$ cat src/rtl/alu_operand_loader_pkg.sv
// Shared types and default widths for the ALU operand path.
// The operand loader's FSM state encoding doubles as the LED stage code.
package alu_pkg;

    localparam int ALU_WIDTH = 4;
    localparam int OP_WIDTH  = 4;

    typedef enum logic [1:0] {
        WAIT_A  = 2'd0,
        WAIT_B  = 2'd1,
        WAIT_OP = 2'd2,
        ISSUE   = 2'd3
    } loader_state_t;

endpackage

$ cat src/rtl/alu_operand_loader_if.sv
// Board-side bundle of the operand loader: switches, buttons, captured operands and status.
// The slave modport is the loader's view; the master modport is the driver's view.
interface alu_operand_loader_if #(
    parameter int WIDTH    = 4,
    parameter int OP_WIDTH = 4
);
    logic [9:0]          sw;
    logic                btn_next;
    logic                btn_clear;
    logic [WIDTH-1:0]    a;
    logic [WIDTH-1:0]    b;
    logic [OP_WIDTH-1:0] op;
    logic                valid;
    logic [1:0]          stage;

    modport slave  (input  sw, btn_next, btn_clear,
                    output a, b, op, valid, stage);
    modport master (output sw, btn_next, btn_clear,
                    input  a, b, op, valid, stage);
endinterface

$ cat src/rtl/alu_operand_loader_debounce.sv
// Push-button conditioner: two-flop synchroniser, stability counter and a one-cycle press pulse.
// Raw edge to press pulse takes 2 + DEBOUNCE_CYCLES clocks.
module btn_debounce #(
    parameter int DEBOUNCE_CYCLES = 50000
) (
    input  logic clk,
    input  logic rst,
    input  logic btn_raw,
    output logic level,
    output logic press
);
    localparam int              CW       = (DEBOUNCE_CYCLES > 1) ? $clog2(DEBOUNCE_CYCLES) : 1;
    localparam logic [CW-1:0]   CNT_LAST = CW'(DEBOUNCE_CYCLES - 1);

    logic          sync1_q, sync2_q;
    logic          level_q, level_d;
    logic          press_q, press_d;
    logic [CW-1:0] cnt_q, cnt_d;

    // Counter only advances while the synchronised input disagrees with the accepted level.
    always_comb begin
        level_d = level_q;
        cnt_d   = '0;
        press_d = 1'b0;
        if (sync2_q != level_q) begin
            if (cnt_q == CNT_LAST) begin
                level_d = sync2_q;
                press_d = sync2_q;
            end else begin
                cnt_d = cnt_q + 1'b1;
            end
        end
    end

    always_ff @(posedge clk or negedge rst) begin
        if (!rst) begin
            sync1_q <= 1'b0;
            sync2_q <= 1'b0;
            level_q <= 1'b0;
            press_q <= 1'b0;
            cnt_q   <= '0;
        end else begin
            sync1_q <= btn_raw;
            sync2_q <= sync1_q;
            level_q <= level_d;
            press_q <= press_d;
            cnt_q   <= cnt_d;
        end
    end

    assign level = level_q;
    assign press = press_q;
endmodule

$ cat src/rtl/alu_operand_loader.sv
// Collects operand A, operand B and the opcode from the switches on successive "next" presses,
// then pulses valid for one cycle with all three held stable.
module alu_operand_loader #(
    parameter int WIDTH           = alu_pkg::ALU_WIDTH,
    parameter int OP_WIDTH        = alu_pkg::OP_WIDTH,
    parameter int DEBOUNCE_CYCLES = 50000
) (
    input  logic                 clk,
    input  logic                 rst,
    alu_operand_loader_if.slave  bus
);
    import alu_pkg::*;

    logic next_press, clear_press;
    logic next_level, clear_level;
    logic unused_bits;

    loader_state_t       state_q, state_d;
    logic [WIDTH-1:0]    a_q, a_d;
    logic [WIDTH-1:0]    b_q, b_d;
    logic [OP_WIDTH-1:0] op_q, op_d;
    logic                valid_q, valid_d;

    btn_debounce #(.DEBOUNCE_CYCLES(DEBOUNCE_CYCLES)) u_db_next (
        .clk     (clk),
        .rst     (rst),
        .btn_raw (bus.btn_next),
        .level   (next_level),
        .press   (next_press)
    );

    btn_debounce #(.DEBOUNCE_CYCLES(DEBOUNCE_CYCLES)) u_db_clear (
        .clk     (clk),
        .rst     (rst),
        .btn_raw (bus.btn_clear),
        .level   (clear_level),
        .press   (clear_press)
    );

    // Held levels and the upper switch bits have no consumer here.
    assign unused_bits = ^{next_level, clear_level, bus.sw};

    // Clear overrides everything, including a coincident next press.
    always_comb begin
        state_d = state_q;
        a_d     = a_q;
        b_d     = b_q;
        op_d    = op_q;
        valid_d = 1'b0;
        if (clear_press) begin
            state_d = WAIT_A;
            a_d     = '0;
            b_d     = '0;
            op_d    = '0;
        end else begin
            case (state_q)
                WAIT_A: if (next_press) begin
                    a_d     = bus.sw[WIDTH-1:0];
                    state_d = WAIT_B;
                end
                WAIT_B: if (next_press) begin
                    b_d     = bus.sw[WIDTH-1:0];
                    state_d = WAIT_OP;
                end
                WAIT_OP: if (next_press) begin
                    op_d    = bus.sw[OP_WIDTH-1:0];
                    state_d = ISSUE;
                    valid_d = 1'b1;
                end
                ISSUE:   state_d = WAIT_A;
                default: state_d = WAIT_A;
            endcase
        end
    end

    always_ff @(posedge clk or negedge rst) begin
        if (!rst) begin
            state_q <= WAIT_A;
            a_q     <= '0;
            b_q     <= '0;
            op_q    <= '0;
            valid_q <= 1'b0;
        end else begin
            state_q <= state_d;
            a_q     <= a_d;
            b_q     <= b_d;
            op_q    <= op_d;
            valid_q <= valid_d;
        end
    end

    assign bus.a     = a_q;
    assign bus.b     = b_q;
    assign bus.op    = op_q;
    assign bus.valid = valid_q;
    assign bus.stage = state_q;
endmodule

$ cat src/flat_wrapper.sv
// flat-port wrapper written by rule: the top's interface ports become plain ports
module alu_operand_loader_flat import alu_pkg::*;
#(
    parameter int WIDTH           = alu_pkg::ALU_WIDTH,
    parameter int OP_WIDTH        = alu_pkg::OP_WIDTH,
    parameter int DEBOUNCE_CYCLES = 50000
)
  (clk, rst, bus_sw, bus_btn_next, bus_btn_clear, bus_a, bus_b, bus_op, bus_valid, bus_stage);
  alu_operand_loader_if #(.WIDTH(WIDTH), .OP_WIDTH(OP_WIDTH)) bus_i ();
  input  logic clk;
  input  logic rst;
  input wire logic [$bits(bus_i.sw)-1:0] bus_sw;
  input wire logic [$bits(bus_i.btn_next)-1:0] bus_btn_next;
  input wire logic [$bits(bus_i.btn_clear)-1:0] bus_btn_clear;
  output wire logic [$bits(bus_i.a)-1:0] bus_a;
  output wire logic [$bits(bus_i.b)-1:0] bus_b;
  output wire logic [$bits(bus_i.op)-1:0] bus_op;
  output wire logic [$bits(bus_i.valid)-1:0] bus_valid;
  output wire logic [$bits(bus_i.stage)-1:0] bus_stage;
  assign bus_i.sw = bus_sw;
  assign bus_i.btn_next = bus_btn_next;
  assign bus_i.btn_clear = bus_btn_clear;
  assign bus_a = bus_i.a;
  assign bus_b = bus_i.b;
  assign bus_op = bus_i.op;
  assign bus_valid = bus_i.valid;
  assign bus_stage = bus_i.stage;
  alu_operand_loader #(.WIDTH(WIDTH), .OP_WIDTH(OP_WIDTH), .DEBOUNCE_CYCLES(DEBOUNCE_CYCLES)) u_core (.clk(clk), .rst(rst), .bus(bus_i));
endmodule
$ cat config.mk
export PLATFORM = ihp-sg13g2
export DESIGN_NAME = alu_operand_loader_flat
export DESIGN_NICKNAME = d
export VERILOG_FILES = /design/src/rtl/alu_operand_loader_pkg.sv /design/src/rtl/alu_operand_loader_if.sv /design/src/rtl/alu_operand_loader_debounce.sv /design/src/rtl/alu_operand_loader.sv /design/src/flat_wrapper.sv
export SDC_FILE = /design/constraint.sdc
export NUM_CORES = 1
export LEC_CHECK = 0
export BUFFER_PORTS_ARGS = -buffer_cell sg13g2_buf_2
export CORE_ASPECT_RATIO = 0.75
export CORE_MARGIN = 22
export CORE_UTILIZATION = 50
export CTS_CLUSTER_DIAMETER = 60
export DETAILED_ROUTE_END_ITERATION = 7
export PLACE_DENSITY_LB_ADDON = 0.1
export SYNTH_ARGS = -nofsm -noshare
export SYNTH_HDL_FRONTEND = slang
export SYNTH_HIERARCHICAL = 1
export SYNTH_SLANG_ARGS = --single-unit
$ cat constraint.sdc
create_clock -name clk -period 1.2 [get_ports clk]
set_input_delay 0.12 -clock clk [delete_from_list [all_inputs] [get_ports clk]]
set_output_delay 0.12 -clock clk [all_outputs]
set_load 0.05 [all_outputs]
==> reports/qor.yml <==
core_um2: 8840
holdWs_ps: 93.89
status: "completed"
start_util: 0.5294
synth_xor_area_frac: 0.09926
synth-seq-cells: 55
yosysTopAreaCell: "dfrbpq_1"
cp_slowest_cell: "dfrbpq_1"
final.min_clock_period_ps: 1083
synth_area_leaders: "dfrbpq_1 58%, xnor2_1 7.4%, nor2_1 6.2%, mux2_1 5.4%, nor2b_1 3.5%"
synthMuxAreaShare: 0.05428
drive_gt1_frac: 0.1404
die_area_um2: 19900
critical_path_arrival_ps: 1200
grt_max_degree: 9
critical_path_class: "flip-flop to flip-flop"
syn2layout_area_growth_pct: 10.04
io_pins: 29
vias: 1744
synth_cell_types: 23
wl_per_cell_um: 23.13
fmax_ghz: 0.9233
combPwrFrac: 0.044
netSwitchingFraction: 0.1421
dr_wl_metal4_um: 73
max_slew_margin: 0.8744
path_delay_family: "simple AND/OR/NAND/NOR gates"
power_density_nw_per_um2: 640.9
htreeDepth: 3
numCtsBuffers: 9
cap_violations: 0
ant_nets: 0
syn_avg_cell_area_um2: 19.18
start_kind: "flip-flop"
clkPwrFrac: 0.194
finalMaxSlewViolations: 0
intPower_mw: 2.831
grt_pass1_wl_um: 11020
synth_comb_area_leader: "simple AND/OR/NAND/NOR gates"
diodes: 0
grt_busiest_layer: "Metal2"
grt_pass1_vias: 1883
post-route-drc-count: 0
dpl.hpwl_um: 5016
wl_metal3_um: 3350
critical_path_required_ps: 1320
final_nets: 307
yosysMostFrequentCell: "dfrbpq_1"
grtUsagemetal3: 0.08737
antenna_found_initial: 0
use_metal4: 0
synth-compound-area-share: 0.007755
wl_metal2_um: 3328
drtIter0Drc: 75
dr.pass1.iters: 5
ys_top_cells_by_count: "55 x dfrbpq_1, 40 x nor2_1, 24 x xnor2_1"
hold_violations: 0
routed_wl_um: 6753
critical_path_buf_inv_count: 2
p_switching_mw: 0.4690
min_path_type: "primary input to asynchronous set/reset pin"
fp.dieW_um: 155.7
drv_fanout: 0
ir_drop_v: 0.006016
synth_cells: 244
power_leakage_nw: 254.8
grt.total_usage: 0.04935
rrSetupSlack_ps: 120
yosysSeqAreaShare: 0.5758
synthFlopType: "dfrbpq_1"
synth-simple-area-share: 0.2377
grt_overflow: 0
tap_cells: 0
clockBufferDepth: 2
placement.io_buffers: 22
clock_skew_ps: 4.841
crit_path_end_kind: "flip-flop"
ctsRootBufferMaster: "buf_4"
fin_setup_tns_ps: 0
path_cells: "nand4_1 -> buf_2 -> buf_1 -> nor3_1 -> xnor2_1 -> nor2_1"
grt_setup_unrepaired: "false"
die_h_um: 127.8
seqPwrFrac: 0.763
clk_latency_ps: 230
clkSinkCount: 55
synth.cell_area_um2: 4679
finalSetupViolCount: 0
metal2_usage: 0.1130
yosys_warnings: 6
worstMarginPinSlew_ps: 315.0
synth_nets: 258
via_per_inst: 5.973
yosysTopAreaCellShare: 0.5758
slowest_delay_ps: 250
min_period_over_period: 0.9025
gp_congestion: 0.5074
post-cts-setup-buffer-count: 0
critPathMaxFanout: 6
rows: 21
clk_pin_slew_ps: 50
cts_tree: "done"
==> cell usage in the layout, fill, tap and decap left out, drive strengths merged <==
cell type / synthesis / final
and4: 2 / 2
dfrbpq: 55 / 55
nor2: 40 / 40
and2: 4 / 4
inv: 8 / 9
nand2b: 3 / 3
mux2: 14 / 14
nor4: 12 / 12
nand4: 10 / 10
a21oi: 2 / 2
xnor2: 24 / 24
nor2b: 18 / 18
o21ai: 2 / 2
nand2: 10 / 10
or2: 1 / 1
nand3: 16 / 16
xor2: 8 / 8
buf: 8 / 53
nor3: 7 / 7
dlygate4sd3: 0 / 2
==> path summary, 6_finish.rpt <==
check	start	endpoint	cells after the start
max	u_core/u_db_next/cnt_q[0]	u_core/u_db_next/cnt_q[11]	6
min	rst	u_core/bus.a[2]	1
max reg2reg	u_core/u_db_next/cnt_q[0]	u_core/u_db_next/cnt_q[11]	6
min reg2reg	u_core/u_db_next/sync1_q	u_core/u_db_next/sync2_q	0
max in group asynchronous	rst	u_core/u_db_next/cnt_q[7]	3
min in group clk	bus_sw[1]	u_core/bus.a[1]	3
==> worst register-to-register path, stage delays in order, from the launching register on <==
cell and delay (ps):
dfrbpq_1 250, nand4_1 150, buf_2 150, buf_1 110, nor3_1 150, xnor2_1 130
nor2_1 40
==> metrics by stage <==
step	instance area (um^2)	setup WS, ps	power (mW)	std cells	util
after global routing	5149	31.21	3.392	292	0.5825
after floorplan	4679	266.4	2.625	244	-
after CTS	5137	105.5	3.327	292	0.5811
after detailed placement	4968	119.0	2.692	280	0.5620
after global placement	4968	162.0	2.690	280	0.5620
final	5149	117.0	3.300	292	0.5825
==> layout make-up <==
| class | count | area (um^2) |
|---|---|---|
| Timing Repair Buffer | 46 | 397.4 |
| Multi-Input combinational cell | 173 | 1878 |
| Clock inverter | 1 | 5.443 |
| Inverter | 8 | 43.55 |
| Fill cell | 456 | 3690 |
| Clock buffer | 9 | 130.6 |
| Sequential cell | 55 | 2694 |
==> cells by family after synthesis <==
family / count (synthesis)
DFF: 55
and+or+nand+nor: 123
xor gates and xnor gates: 32
buffers and inverters: 16
muxes: 14
AOI/OAI and AO/OA: 4
==> registers in the layout, summed over array words and instances (netlist names) <==
register	count
u_core/u_db_clear/level	1
u_core/bus.b	4
u_core/u_db_clear/sync2_q	1
u_core/u_db_clear/press	1
u_core/u_db_next/sync1_q	1
u_core/u_db_clear/sync1_q	1
u_core/u_db_next/sync2_q	1
u_core/bus.stage	2
u_core/u_db_next/press	1
u_core/u_db_next/cnt_q	16
u_core/bus.valid	1
u_core/bus.op	4
u_core/u_db_next/level	1
u_core/bus.a	4
u_core/u_db_clear/cnt_q	16
==> power by group through the flow <==
| stage | clock (mW) | combinational, mW | sequential (mW) |
|---|---|---|---|
| floorplan | 0 | 0.0456 | 2.58 |
| global placement | 0 | 0.142 | 2.55 |
| detailed placement | 0 | 0.143 | 2.55 |
| CTS | 0.664 | 0.147 | 2.52 |
| global route | 0.719 | 0.157 | 2.52 |
| finish | 0.639 | 0.144 | 2.52 |
==> per-layer routing <==
layer	vias up	part of all wire
Metal1	972	-
Metal2	761	0.49
Metal3	11	0.50
Metal4	0	0.011
Metal5	-	0
==> timing repair <==
item | 4_1_cts | 5_1_grt
setup endpoints to repair | 0 | 1
hold buffers | 2 | 0
gates resized for setup | 0 | 2
hold endpoints to repair | 2 | 0
Note: power is estimated with default switching activity, not from simulation.
